### config.mk
export PLATFORM = ihp-sg13g2
export DESIGN_NAME = spi_slave_if
export DESIGN_NICKNAME = d
export VERILOG_FILES = /design/src/rtl/spi_pkg.sv /design/src/rtl/spi_shift_out.sv /design/src/rtl/spi_slave_if.sv
export SDC_FILE = /design/constraint.sdc
export NUM_CORES = 1
export LEC_CHECK = 0
export BUFFER_PORTS_ARGS = -buffer_cell sg13g2_buf_2
export CAP_MARGIN = 20
export CORE_MARGIN = 24
export CORE_UTILIZATION = 45
export DETAILED_ROUTE_END_ITERATION = 12
export PLACE_DENSITY = 0.66
export SETUP_SLACK_MARGIN = 0.02
export SLEW_MARGIN = 20
export SYNTH_ARGS = -nofsm -noshare
export SYNTH_HDL_FRONTEND = slang
export SYNTH_HIERARCHICAL = 1
export SYNTH_SLANG_ARGS = --single-unit
### constraint.sdc
create_clock -name i_clk -period 1.75 [get_ports i_clk]
set_input_delay 0.2625 -clock i_clk [delete_from_list [all_inputs] [get_ports i_clk]]
set_output_delay 0.2625 -clock i_clk [all_outputs]
set_load 0.005 [all_outputs]
### src/rtl/spi_pkg.sv
// Shared definitions for the SPI slave front-end and the single-port SPI RAM.
// Holds word widths, the control-bit encoding and the slave FSM state type.
package spi_pkg;

  // Word handed to the RAM: 2 control bits followed by 8 payload bits
  localparam int WORD_W = 10;
  // RAM read data returned over MISO
  localparam int DATA_W = 8;

  // Receive counter value at which the last (10th) bit is sampled
  localparam logic [3:0] RX_LAST_CNT = 4'(WORD_W - 2);
  // Transmit counter value at which the final shift (zero fill) happens
  localparam logic [3:0] TX_LAST_CNT = 4'(DATA_W - 1);

  // Control field carried in rx_data[9:8]
  typedef enum logic [1:0] {
    WR_ADDR = 2'b00,
    WR_DATA = 2'b01,
    RD_ADDR = 2'b10,
    RD_DATA = 2'b11
  } spi_ctrl_e;

  // Slave FSM states
  typedef enum logic [2:0] {
    IDLE      = 3'd0,
    CHK_CMD   = 3'd1,
    WRITE     = 3'd2,
    READ_ADD  = 3'd3,
    READ_DATA = 3'd4
  } spi_state_e;

  // Extract the control field from an assembled word
  function automatic spi_ctrl_e word_ctrl(input logic [WORD_W-1:0] word);
    return spi_ctrl_e'(word[WORD_W-1:WORD_W-2]);
  endfunction

endpackage

### src/rtl/spi_shift_out.sv
// MISO shifter: parallel-loads the RAM read byte, then shifts it out MSB
// first, filling with zeros so the line settles low after the last bit.
module spi_shift_out
  import spi_pkg::*;
(
  input  logic              i_clk,
  input  logic              i_rst,
  input  logic              i_clr,
  input  logic              i_load,
  input  logic [DATA_W-1:0] i_load_data,
  input  logic              i_shift_en,
  output logic              o_bit
);

  logic [DATA_W-1:0] r_sreg;

  // Shift register: clear has priority over load, load over shift
  always_ff @(posedge i_clk or posedge i_rst) begin
    if (i_rst) begin
      r_sreg <= {DATA_W{1'b0}};
    end else if (i_clr) begin
      r_sreg <= {DATA_W{1'b0}};
    end else if (i_load) begin
      r_sreg <= i_load_data;
    end else if (i_shift_en) begin
      r_sreg <= {r_sreg[DATA_W-2:0], 1'b0};
    end else begin
      r_sreg <= r_sreg;
    end
  end

  // MISO is taken straight from the register MSB, so it is glitch-free
  assign o_bit = r_sreg[DATA_W-1];

endmodule

### src/rtl/spi_slave_if.sv
// SPI slave front-end for the SPI RAM. Deserialises 10-bit MOSI frames into
// rx_data/rx_valid and serialises the RAM read response back out on MISO.
// The SPI bit clock is the system clock; chip select is active low.
module spi_slave_if
  import spi_pkg::*;
(
  input  logic              i_clk,
  input  logic              i_rst,
  input  logic              i_ss_n,
  input  logic              i_mosi,
  output logic              o_miso,
  output logic [WORD_W-1:0] o_rx_data,
  output logic              o_rx_valid,
  input  logic [DATA_W-1:0] i_tx_data,
  input  logic              i_tx_valid
);

  spi_state_e        r_state;
  logic [3:0]        r_bit_cnt;      // payload bits received after the command bit
  logic              r_cmd_msb;      // first bit of the frame (rx_data[9])
  logic [WORD_W-3:0] r_rx_shift;     // payload bits 8..1 while the frame is in flight
  logic [WORD_W-1:0] r_rx_data;
  logic              r_rx_valid;
  logic              r_word_done;    // word delivered, MOSI ignored until ss_n rises
  logic              r_tx_wait;      // READ_DATA delivered, waiting for RAM read data
  logic              r_tx_busy;      // read byte is being shifted out
  logic [3:0]        r_tx_cnt;
  logic              r_rd_addr_done; // a read address has been sent, next read fetches data

  logic              w_clr;
  logic              w_load;
  logic              w_shift_en;
  logic              w_rx_state;

  // Receiving states share the same shift/deliver behaviour
  assign w_rx_state = (r_state == WRITE) || (r_state == READ_ADD) || (r_state == READ_DATA);

  // Main FSM: frame reception, delivery pulse, read-address tracking, MISO sequencing
  always_ff @(posedge i_clk or posedge i_rst) begin
    if (i_rst) begin
      r_state        <= IDLE;
      r_bit_cnt      <= 4'd0;
      r_cmd_msb      <= 1'b0;
      r_rx_shift     <= {(WORD_W-2){1'b0}};
      r_rx_data      <= {WORD_W{1'b0}};
      r_rx_valid     <= 1'b0;
      r_word_done    <= 1'b0;
      r_tx_wait      <= 1'b0;
      r_tx_busy      <= 1'b0;
      r_tx_cnt       <= 4'd0;
      r_rd_addr_done <= 1'b0;
    end else begin
      // rx_valid is a single-cycle pulse unless re-armed below
      r_rx_valid <= 1'b0;
      case (r_state)
        IDLE: begin
          r_bit_cnt   <= 4'd0;
          r_word_done <= 1'b0;
          r_tx_wait   <= 1'b0;
          r_tx_busy   <= 1'b0;
          r_tx_cnt    <= 4'd0;
          if (!i_ss_n) begin
            r_state <= CHK_CMD;
          end else begin
            r_state <= IDLE;
          end
        end

        CHK_CMD: begin
          if (i_ss_n) begin
            r_state   <= IDLE;
            r_bit_cnt <= 4'd0;
          end else begin
            // The first bit picks read vs write; the flag picks address vs data
            r_cmd_msb <= i_mosi;
            r_bit_cnt <= 4'd0;
            if (!i_mosi) begin
              r_state <= WRITE;
            end else if (!r_rd_addr_done) begin
              r_state <= READ_ADD;
            end else begin
              r_state <= READ_DATA;
            end
          end
        end

        WRITE, READ_ADD, READ_DATA: begin
          if (!r_word_done) begin
            if (i_ss_n && (r_bit_cnt != RX_LAST_CNT)) begin
              // Partial word: abort without delivering
              r_state   <= IDLE;
              r_bit_cnt <= 4'd0;
            end else begin
              r_rx_shift <= {r_rx_shift[WORD_W-4:0], i_mosi};
              r_bit_cnt  <= r_bit_cnt + 4'd1;
              if (r_bit_cnt == RX_LAST_CNT) begin
                // Last bit: the word is complete even if ss_n rises on this edge
                r_rx_data   <= {r_cmd_msb, r_rx_shift, i_mosi};
                r_rx_valid  <= 1'b1;
                r_word_done <= 1'b1;
                if (r_state == READ_ADD) begin
                  r_rd_addr_done <= 1'b1;
                end else if (r_state == READ_DATA) begin
                  r_rd_addr_done <= 1'b0;
                end else begin
                  r_rd_addr_done <= r_rd_addr_done;
                end
                if (i_ss_n) begin
                  r_state   <= IDLE;
                  r_tx_wait <= 1'b0;
                end else begin
                  r_tx_wait <= (r_state == READ_DATA);
                end
              end
            end
          end else if (i_ss_n) begin
            // End of frame: any response in progress is truncated
            r_state   <= IDLE;
            r_bit_cnt <= 4'd0;
            r_tx_wait <= 1'b0;
            r_tx_busy <= 1'b0;
            r_tx_cnt  <= 4'd0;
          end else if (r_tx_wait && i_tx_valid) begin
            r_tx_wait <= 1'b0;
            r_tx_busy <= 1'b1;
            r_tx_cnt  <= 4'd0;
          end else if (r_tx_busy) begin
            if (r_tx_cnt == TX_LAST_CNT) begin
              r_tx_busy <= 1'b0;
            end else begin
              r_tx_cnt <= r_tx_cnt + 4'd1;
            end
          end else begin
            r_tx_busy <= 1'b0;
          end
        end

        default: begin
          r_state   <= IDLE;
          r_bit_cnt <= 4'd0;
          r_tx_wait <= 1'b0;
          r_tx_busy <= 1'b0;
          r_tx_cnt  <= 4'd0;
        end
      endcase
    end
  end

  // MISO shifter control: clear whenever deselected, load on RAM data, then shift
  always_comb begin
    w_clr      = 1'b0;
    w_load     = 1'b0;
    w_shift_en = 1'b0;
    if (i_ss_n) begin
      w_clr = 1'b1;
    end else if (w_rx_state && r_tx_wait && i_tx_valid) begin
      w_load = 1'b1;
    end else if (w_rx_state && r_tx_busy) begin
      w_shift_en = 1'b1;
    end else begin
      w_clr = 1'b0;
    end
  end

  spi_shift_out u_shift_out (
    .i_clk       (i_clk),
    .i_rst       (i_rst),
    .i_clr       (w_clr),
    .i_load      (w_load),
    .i_load_data (i_tx_data),
    .i_shift_en  (w_shift_en),
    .o_bit       (o_miso)
  );

  assign o_rx_data  = r_rx_data;
  assign o_rx_valid = r_rx_valid;

endmodule

* Word level (Yosys, flattened, before mapping)
Cells that the tools add are included.
W data, S select, Z words.
** Operators by class
- Reduce and logical (&&, ||, !) cells :: 19
- Multiplexer cells :: 49
- Bitwise operators :: 4
- Add/sub/neg operators :: 2
- Eq/ne operators :: 15
** Operators by type and width (count)
- $mux W4 :: 9
- $mux W1 :: 25
- $mux W8 :: 3
- $mux W3 :: 7
- $ne A4 B4 Y1 const B :: 5
- $reduce_and A4 Y1 :: 3
- $ne A3 B3 Y1 const B :: 3
- $pmux W3 S3 :: 1
- $add A4 B1 Y4 const B :: 2
- $pmux W4 S2 :: 1
- $eq A3 B2 Y1 const B :: 2
- $pmux W1 S2 :: 3
- $logic_and A1 B1 Y1 :: 5
- $reduce_and A5 Y1 :: 1
- $eq A4 B3 Y1 const B :: 1
- $eq A4 B4 Y1 const B :: 1
- $not A1 Y1 :: 4
- $reduce_and A2 Y1 :: 2
- $reduce_bool A2 Y1 :: 2
- $eq A3 B1 Y1 const B :: 1
- $eq A3 B3 Y1 const B :: 1
- $logic_not A3 Y1 :: 1
- $reduce_and A3 Y1 :: 1
- $reduce_bool A3 Y1 :: 1
- 3 further kinds :: 4
** Word-level totals
- Word-level logic and storage cells :: 101
- Flip-flop bits (word level) :: 43

* Depth between registers and ports, before layout
Gate-level depths: netlist (run 1).
- Depth after elaboration :: 10
- Gate-level depth with buffers :: 9
- Gate-level depth less buffers :: 7

* Hierarchy
The synthesis (run 1) kept the hierarchy.
** Modules (own cells, without submodules)
- spi_slave_if :: instances 1, sequential area each 1714.6 µm², area an instance 2966.5 µm², cells each 150
- spi_shift_out :: instances 1, sequential area each 391.9 µm², area an instance 794.7 µm², cells each 43

* Worst setup path before layout (run 1)
No wires, ideal clock.
- Path type :: flip-flop to flip-flop
- From :: reg r_state[2]
- To :: reg u_shift_out.r_sreg[2]
- Buffers on the path :: 1
- Cell stages (with the launch flop) :: 9
- Arrival :: 1.293 ns
- Slack :: 0.338 ns
- Setup time :: 0.119 ns
- Data required time :: 1.631 ns
- Path through :: dfrbpq_1 nand2b_1 mux2_1 nor3_1 and2_1 buf_16 mux2_1 o21ai_1 nor2_1
** On the way
- Elaborated cells on any way between the ends :: 16
- Those cells by class :: 3 x eq/ne; 7 x mux; 6 x reduce/logical
** RTL lines
- start: declaration :: RTL line spi_slave_if.sv:18 : spi_state_e r_state;
- start signal: assignment :: RTL line spi_slave_if.sv:41 : r_state <= IDLE;
- start signal: assignment :: RTL line spi_slave_if.sv:63 : r_state <= CHK_CMD;
- start signal: assignment :: RTL line spi_slave_if.sv:65 : r_state <= IDLE;
- $eq A3 B2 Y1 :: RTL line spi_slave_if.sv:36 : assign w_rx_state = (r_state == WRITE) || (r_state == READ_ADD) || (r_state == READ_DATA);
- $logic_or A1 B1 Y1 :: RTL line spi_slave_if.sv:36
- $logic_or A1 B1 Y1 (*) :: RTL line spi_slave_if.sv:36
- $logic_and A1 B1 Y1, on equally long branches :: RTL line spi_slave_if.sv:158, spi_slave_if.sv:156
- $mux W1 / $logic_and A1 B1 Y1 (equally long branches) :: RTL line spi_slave_if.sv:158, spi_slave_if.sv:156
- $mux W1 (*) :: RTL line spi_slave_if.sv:156 : end else if (w_rx_state && r_tx_wait && i_tx_valid) begin
- $mux W1 (*) :: RTL line spi_slave_if.sv:154 : if (i_ss_n) begin
- via w_shift_en :: RTL line spi_slave_if.sv:32 : logic w_shift_en;
- $reduce_bool A3 Y1 (no line) (*)
- end signal: assignment :: RTL line spi_shift_out.sv:24 : r_sreg <= i_load_data;
- end signal: assignment :: RTL line spi_shift_out.sv:26 : r_sreg <= {r_sreg[DATA_W-2:0], 1'b0};
- end signal: assignment :: RTL line spi_shift_out.sv:28 : r_sreg <= r_sreg;
- end: declaration :: RTL line spi_shift_out.sv:15 : logic [DATA_W-1:0] r_sreg;
Mark *: on every way through the listed nets, which the timed path passes. The rest lies on a longest branch.
A chain may end at the register's enable or synchronous reset.

* Final worst setup path (run 1)
- From :: reg r_state[0]
- To :: reg u_shift_out.r_sreg[3]
The elaborated chain is that of the path after synthesis.

==> impl_metrics.tcl, run 1 <==
set metrics [dict create \
    cp_slowest_stage_delay_ns 0.26 \
    critPathSlowestCell "and2_1" \
    core_um2 7929 \
    synth_xor_xnor_area_share_pct 1.158 \
    dp_hpwl_mm 4.185 \
    placed_area_um2 3997 \
    clk_latency_ns 0.23 \
    p_per_area_nw_per_um2 532.6 \
    crit_end "u_shift_out/r_sreg[3]" \
    fin_crit_sh_pct 84.46 \
    viasPerCell 5.793 \
    nWellTaps 0 \
    r2r_start "r_state[0]" \
    ioPinCount 25 \
    hold_ws_ns 0.2402 \
    grt_pass1_vias 1476 \
    start_util_pct 47.44 \
    grt_busiest_layer "Metal2" \
    crit_path_max_fanout 8 \
    gp_congestion 0.4755 \
    netlist_area_um2 3761 \
    drive_above_1_share_pct 16.53 \
    critPathCaptureType "flip-flop" \
    ys_ff_latch 43 \
    use_metal4_pct 0 \
    ff2ff_path_depth 7 \
    drv_fanout 0 \
    syn-num-nets 206 \
    hold_class "in2reg" \
    crit_family "simple AND/OR/NAND/NOR gates" \
    crit_type "reg2reg" \
    cts_buffers 9 \
    crit_buf_inv 0 \
    nNetsFinal 252 \
    tns_ns 0 \
    maxSlewViolCount 0 \
    min_from "i_tx_data[0]" \
    antenna_cells 0 \
    total_power_w 0.002213 \
    wl_per_cell_um 22.76 \
    hold_violations 0 \
    dieArea_um2 19440 \
    cp_num_cells 7 \
    grt_use_total_pct 4.178 \
    drt_iter0_drc 62 \
    rsz0062_at_grt "false" \
    cp.required_ns 1.86 \
    drv_cap 0 \
    synth_area_leader_cell "dfrbpq_1" \
    yosysWarningCount 4 \
    route.detailed.drc 0 \
    dr.pass1.iters 4 \
    synth_most_common_cell "dfrbpq_1" \
    setup_violations 0 \
    netlist_instances 193 \
    synthMuxAreaShare_pct 13.51 \
    yosys-top-cells-count "dfrbpq_1, mux2_1, nor2_1, o21ai_1, nand2b_1" \
    cts_buffer_depth 2 \
    die_h_um 139.4 \
    use_metal3_pct 6.293 \
    tightest_slew_ns 0.3416 \
    r2r_setup_slack_ns 0.27 \
    cts_setup_buffers 0 \
    crit_top_cell "mux2_1" \
    cts_sinks 43 \
    ir_drop_v 0.004999 \
    antenna_found_initial 0 \
    yosysUniqueCellTypes 29 \
    synthFlopType "dfrbpq_1" \
    synthTopCellsByArea "dfrbpq_1, mux2_1, o21ai_1" \
    use_metal2_pct 10.96 \
    cts_root_buf "buf_4" \
    critical_path_arrival_ns 1.59 \
    grt-ovfl-total 0 \
    tritoncts "done" \
    max_clock_freq_mhz 676.6 \
    vias 1402 \
    io_buffers 24 \
    ctsHoldBuffers 0 \
    crit_chain "nand2b_1 -> mux2_1 -> nor3_1 -> and2_1 -> mux2_1 -> o21ai_1 -> nor2_1" \
    r2r-end "u_shift_out/r_sreg[3]" \
    period_minus_slack_ns 1.478 \
    synth-compound-area-share_pct 7.716 \
    cts_resized 0 \
    htreeDepth 3 \
    status "complete, no violations" \
    p_leak_nw 253.7 \
    cp-start-kind "flip-flop" \
    rows 23 \
    grt_max_degree 9 \
    fin_skew_ns 0.006966 \
    slew_headroom_pct 86.37 \
    synth_top_area_share_pct 56.01 \
    cp-startpoint "r_state[0]" \
    final_antenna_net_count 0 \
    path_clk_slew_ns 0.05 \
    synthSimpleGateAreaFrac_pct 16.84 \
    grt_pass1_wl_mm 8.964 \
    syn_avg_cell_area_um2 19.49 \
    post-route-cell-area_um2 4155 \
    synth_comb_area_leader "simple AND/OR/NAND/NOR gates" \
    yosysSeqAreaShare_pct 56.01 \
    wirelength_mm 5.508 \
    area_growth_syn_to_layout_pct 10.47 \
    fp.dieW_um 139.4 \
]
==> worst min path at each step <==
stage | endpoint | slack, ns | depth (start not counted)
floorplan | r_tx_cnt[3] | 0.25 | 2
global placement | r_tx_cnt[3] | 0.26 | 2
detailed placement | r_tx_cnt[3] | 0.26 | 2
CTS | u_shift_out/r_sreg[0] | 0.24 | 3
global route | u_shift_out/r_sreg[0] | 0.23 | 3
finish | u_shift_out/r_sreg[0] | 0.24 | 3
==> worst min-delay path: cells and delay by family <==
family,cells,cell delay (ns)
AO/OA/AOI/OAI,1,0.08
AND/OR/NAND/NOR,1,0.04
buffers and inverters,1,0.06
==> through the flow <==
step | instances | worst slack (ns) | utilization [%]
floorplan | 193 | 0.3381 | -
global placement | 228 | 0.3554 | 50.41
detailed placement | 228 | 0.2846 | 50.41
CTS | 242 | 0.2672 | 52.40
global route | 242 | 0.1363 | 52.40
finish | 242 | 0.2720 | 52.40
==> metal layers <==
layer / vias up / routed length [µm]
Metal1: 795 / -
Metal3: 11 / 2258
Metal2: 596 / 3206
Metal4: 0 / 44
Metal5: - / 0
==> flip-flops by register name (all words and copies together) (netlist names) <==
name                flops
o_rx_valid              1
r_tx_wait               1
r_rx_shift              8
r_word_done             1
u_shift_out/r_sreg      8
r_cmd_msb               1
r_tx_cnt                4
r_rd_addr_done          1
r_tx_busy               1
r_state                 3
o_rx_data              10
r_bit_cnt               4
==> placed cells by master (no fill, tap or decap), types with 4 or more instances in the layout <==
cell type / instances
buf_1: 18
o21ai_1: 15
and2_1: 4
a21oi_1: 12
nand2b_1: 14
buf_2: 24
buf_4: 9
nand4_1: 4
dfrbpq_1: 43
nor2b_1: 5
inv_1: 14
mux2_1: 28
nand2_1: 9
nand3_1: 7
nor2_1: 15
==> cells by family (layout without fill, tap and decap cells) <==
logic type | after synthesis | after routing
AOI/OAI and AO/OA | 31 | 31
DFF | 43 | 43
xor gates and xnor gates | 3 | 3
and+or+nand+nor | 70 | 70
buffers and inverters | 18 | 67
muxes | 28 | 28
==> power by group <==
| part | switching, W | internal (W) | total [W] |
|---|---|---|---|
| registers | 0.0000586 | 0.00149 | 0.00155 |
| clock network | 0.000217 | 0.000197 | 0.000414 |
| logic | 0.000121 | 0.000131 | 0.000251 |
| total | 0.000396 | 0.00182 | 0.00221 |
==> area by class of cell <==
| cell class | count | area, µm² |
|---|---|---|
| fill | 449 | 3774 |
| sequential | 43 | 2107 |
| multi-input combinational | 132 | 1475 |
| timing repair buffer | 42 | 348.4 |
| clock buffer | 9 | 130.6 |
| inverter | 11 | 67.13 |
| clock inverter | 5 | 27.22 |
No activity file was read; power rests on OpenSTA's default activity.
==> run 2, diff against run 1 <==
Settings changed: PLACE_DENSITY 0.66 to 0.68.
Clock period 1.75 ns to 1.3 ns, I/O delays scaled along.
==> impl_metrics.tcl, run 2 (synthesis gave the netlist of run 1 again) <==
set metrics [dict create \
    dieArea_um2 19440 \
    final-instance-count-excl-fill 251 \
    dpl.cell_count 234 \
    final_cell_mix "dfrbpq_1, buf_2, mux2_1" \
    max_clock_freq_mhz 853.1 \
    r2r_setup_slack_ns 0.13 \
    clk_latency_ns 0.23 \
    p_clk_share_pct 18.7 \
    nWellTaps 0 \
    crit_end "u_shift_out/r_sreg[1]" \
    drt_iter0_drc 93 \
    die_h_um 139.4 \
    period_minus_slack_ns 1.172 \
    gp_congestion 0.4846 \
    wl_metal3_mm 2.411 \
    cts_buffers 9 \
    cts_buffer_depth 2 \
    wl_per_cell_um 22.78 \
    grt_use_total_pct 4.317 \
    dp_hpwl_mm 4.257 \
    grt_max_degree 9 \
    wl_metal4_um 58 \
    cp.required_ns 1.41 \
    io_buffers 24 \
    ctsHoldBuffers 0 \
    ioPinCount 25 \
    grt_pass1_vias 1481 \
    cts_root_buf "buf_4" \
    core_um2 7929 \
    drv_fanout 0 \
    critPathCaptureType "flip-flop" \
    critical_path_arrival_ns 1.29 \
    status "complete, no violations" \
    drv_cap 0 \
    final_antenna_net_count 0 \
    ir_drop_v 0.004949 \
    wirelength_mm 5.717 \
    antenna_cells 0 \
    tightest_slew_ns 0.2321 \
    cp-startpoint "r_state[1]" \
    hold_violations 0 \
    crit_path_max_fanout 8 \
    rows 23 \
    tritoncts "done" \
    vias 1459 \
    htreeDepth 3 \
    r2r-end "u_shift_out/r_sreg[1]" \
    p_sw_share_pct 18.18 \
    p_leak_nw 247.8 \
    wl_metal2_mm 3.247 \
    p_per_area_nw_per_um2 706.8 \
    crit_type "reg2reg" \
    route.detailed.drc 0 \
    drive_above_1_share_pct 20.72 \
    tns_ns 0 \
    area_growth_syn_to_layout_pct 13.60 \
    fin_skew_ns 0.004375 \
    antenna_found_initial 0 \
    r2r_start "r_state[1]" \
    fin_crit_sh_pct 90.16 \
    p_comb_share_pct 12.5 \
    cts_sinks 43 \
    viasPerCell 5.813 \
    maxSlewViolCount 0 \
    setup_violations 0 \
    largest_reg_flops 10 \
    path_clk_slew_ns 0.04 \
    rsz0062_at_grt "false" \
    slew_headroom_pct 90.74 \
    nNetsFinal 261 \
    seq_power_share_pct 68.8 \
    start_util_pct 47.44 \
    intPower_w 0.002471 \
    final_common_cell "dfrbpq_1" \
    cp-start-kind "flip-flop" \
    ff2ff_path_depth 7 \
    dr.pass1.iters 4 \
    p_sw_w 0.0005490 \
    hold_class "in2reg" \
    holdPathStages 2 \
    fp.dieW_um 139.4 \
    grt_pass1_wl_mm 9.345 \
    grt-ovfl-total 0 \
]
run 2: repair_timing:
action	in CTS	in global routing
gates resized for setup	0	1
setup buffers	0	3
setup endpoints to repair	0	7
run 2: how the worst min path moves through the flow:
stage | slack (ns) | from | end
6_report | 0.16 | i_ss_n | r_state[1]
3_3_place_gp | 0.27 | r_tx_cnt[3] | r_tx_cnt[3]
3_5_place_dp | 0.26 | r_tx_cnt[3] | r_tx_cnt[3]
4_1_cts | 0.15 | i_ss_n | r_state[1]
2_1_floorplan | 0.25 | r_tx_cnt[3] | r_tx_cnt[3]
5_1_grt | 0.14 | i_ss_n | r_state[1]
run 2: power groups by stage:
stage                     clock network [W]  logic (W)  registers [W]
after floorplan                           0   0.000272        0.00208
after global placement                    0   0.000365        0.00210
after detailed placement                  0   0.000368        0.00210
after CTS                          0.000579   0.000371        0.00208
after global routing               0.000642   0.000423        0.00209
final                              0.000563   0.000378        0.00208
run 2: cell type report:
cell class	count	area (µm²)
clock buffer	9	130.6
clock inverter	5	27.22
sequential	43	2108
fill	442	3656
multi-input combinational	132	1488
timing repair buffer	51	451.8
inverter	11	67.13
run 2: layer usage:
layer	vias up	global-route usage, %	share of wire, %
Metal2	637	11.29	57
Metal4	0	0	1.0
Metal5	-	0	0
Metal3	15	6.529	42
Metal1	807	-	-
run 2: through the flow:
stage	util (%)	cell area, µm²	setup WS [ns]	total power, W	hold WS [ns]
after floorplan	-	3774	0.03581	0.002355	0.2491
after global placement	51.60	4091	0.1342	0.002467	0.2651
after detailed placement	51.60	4091	0.1213	0.002472	0.2643
after CTS	53.59	4249	0.1007	0.003028	0.1503
after global routing	53.89	4273	0.03937	0.003158	0.1396
final	53.89	4273	0.1279	0.003020	0.1562
run 2: worst max-delay path, cell delays in order, from the launching register on:
cell and delay [ns]:
dfrbpq_1 0.20, inv_2 0.06, mux2_2 0.21, nor3_2 0.09, and2_2 0.19, mux2_1 0.19, o21ai_1 0.09, nor2_1 0.04
==> run 3, diff against run 2 <==
--- a/config.mk
+++ b/config.mk
@@ -6,4 +6,5 @@
 export NUM_CORES = 1
 export LEC_CHECK = 0
+export ABC_AREA = 1
 export BUFFER_PORTS_ARGS = -buffer_cell sg13g2_buf_2
 export CAP_MARGIN = 20
==> constraint.sdc (replaced) <==
create_clock -name i_clk -period 1.3 [get_ports i_clk]
set_input_delay 0.26 -clock i_clk [delete_from_list [all_inputs] [get_ports i_clk]]
set_output_delay 0.26 -clock i_clk [all_outputs]
set_load 0.005 [all_outputs]
==> impl_metrics.tcl, run 3 <==
set metrics [dict create \
    cts_root_buf "buf_4" \
    synth_most_common_cell "nand2_1" \
    cp-start-kind "flip-flop" \
    rows 23 \
    critPathCaptureType "flip-flop" \
    rsz0062_at_grt "false" \
    netlist_area_um2 3758 \
    final_cell_mix "nand2_1, dfrbpq_1, inv_1" \
    final_antenna_net_count 0 \
    crit_chain "nor2_2 -> nand2_2 -> a21oi_2 -> nor2b_2 -> inv_4 -> nor2_1 -> nand2_1 -> nand2_1 -> nand2_1 -> inv_1" \
    critPathSlowestCell "dfrbpq_1" \
    dp_hpwl_mm 4.373 \
    max_clock_freq_mhz 859.9 \
    yosysWarningCount 4 \
    critical_path_arrival_ns 1.27 \
    start_util_pct 47.39 \
    total_power_w 0.002868 \
    crit_top_cell "nand2_1" \
    core_um2 7929 \
    cts_sinks 43 \
    area_growth_syn_to_layout_pct 13.57 \
    die_h_um 139.4 \
    slew_headroom_pct 90.36 \
    syn_avg_cell_area_um2 15.46 \
    gp_congestion 0.4932 \
    nWellTaps 0 \
    hold_ws_ns 0.1985 \
    ioPinCount 25 \
    viasPerCell 5.265 \
    synth_area_leader_cell "dfrbpq_1" \
    dp_slack_ns 0.1006 \
    drt_iter0_drc 46 \
    multiInputGateArea_um2 1428 \
    wl_per_cell_um 19.21 \
    crit_path_max_fanout 4 \
    io_buffers 24 \
    drive_above_1_share_pct 18.12 \
    regArea_um2 2107 \
    wirelength_mm 5.724 \
    final_common_cell "nand2_1" \
    synthTopCellsByArea "dfrbpq_1, nand2_1, o21ai_1" \
    fill_cells 460 \
    cts_buffer_depth 2 \
    fin_skew_ns 0.007002 \
    p_leak_nw 244.8 \
    final-instance-count-excl-fill 298 \
    setup_violations 0 \
    hold_violations 0 \
    grt_max_degree 9 \
    cts_buffers 9 \
    grt_pass1_vias 1638 \
    largest_reg_flops 10 \
    tns_ns 0 \
    hold_class "in2reg" \
    antenna_found_initial 0 \
    yosysUniqueCellTypes 25 \
    yosys-top-cells-count "nand2_1, dfrbpq_1, o21ai_1" \
    cp_slowest_stage_delay_ns 0.21 \
    tritoncts "done" \
    crit_family "simple AND/OR/NAND/NOR gates" \
    ctsHoldBuffers 0 \
    ys_ff_latch 43 \
    dpl.cell_count 280 \
    status "complete, no violations" \
    crit_type "reg2reg" \
    grt_use_total_pct 4.137 \
    route.detailed.drc 0 \
    drv_cap 0 \
    tightest_slew_ns 0.2418 \
    vias 1569 \
    drv_fanout 0 \
    p_per_area_nw_per_um2 672.2 \
    maxSlewViolCount 0 \
    grt-ovfl-total 0 \
    htreeDepth 3 \
    period_minus_slack_ns 1.163 \
    path_clk_slew_ns 0.05 \
    crit_buf_inv 2 \
    nNetsFinal 308 \
    fp.dieW_um 139.4 \
    synth_top_area_share_pct 56.06 \
    netlist_instances 243 \
    cp.required_ns 1.41 \
    antenna_cells 0 \
    setup_ws_ns 0.1370 \
    yosysSeqAreaShare_pct 56.06 \
    grt_pass1_wl_mm 9.237 \
    ir_drop_v 0.006844 \
    syn-num-nets 256 \
    dieArea_um2 19430 \
    synthFlopType "dfrbpq_1" \
    fin_crit_sh_pct 89.46 \
    clk_latency_ns 0.23 \
    dr.pass1.iters 4 \
]
-- run 3: cell families after synthesis --
group	after synthesis	synth area share, %
simple gates	123	26.65
compound gates	37	9.222
mux	1	0.4829
buf+inv	35	6.036
xor+xnor	4	1.545
flops	43	56.06
-- run 3: layout make-up --
type	instances	area share, %
flip-flops and latches	43	49.36
multi-input cells	165	33.46
repair buffers	44	9.099
inverters	32	4.379
clock buffers	9	3.061
clock inverters	5	0.6378
-- run 3: per-layer routing --
metal	vias up	wire, µm	GRT usage [%]
Metal4	0	8	0
Metal1	904	-	-
Metal2	663	3051	9.683
Metal5	-	0	0
Metal3	2	2664	7.127
-- run 3: where the power goes --
part           internal (W)  switching, W  total (W)
clock network      0.000266      0.000293   0.000559
registers           0.00199     0.0000447    0.00203
logic              0.000112      0.000164   0.000276
total               0.00237      0.000502    0.00287
-- run 3: worst paths after layout --
| check | from | endpoint | slack, ns | cells past startpoint |
|---|---|---|---|---|
| hold / removal | i_ss_n | r_state[1] | 0.20 | 2 |
| min in group asynchronous | i_rst | u_shift_out/r_sreg[2] | 0.44 | 2 |
| hold reg to reg | r_rx_shift[3] | r_rx_shift[4] | 0.29 | 2 |
| setup / recovery | r_state[1] | u_shift_out/r_sreg[1] | 0.14 | 10 |
| max in group asynchronous | i_rst | r_tx_cnt[0] | 0.69 | 3 |
| setup reg to reg | r_state[1] | u_shift_out/r_sreg[1] | 0.14 | 10 |
-- run 3: what timing repair did --
action                                  in CTS  in global routing
gates resized for setup                      0                  2
endpoints found under the setup margin       0                 13
setup buffers                                0                  4
-- run 3: stage by stage --
step / instance area (µm²) / util, %
3_3_place_gp: 4068 / 51.30
4_1_cts: 4226 / 53.30
6_report: 4267 / 53.82
5_1_grt: 4267 / 53.82
3_5_place_dp: 4068 / 51.30
2_1_floorplan: 3758 / -
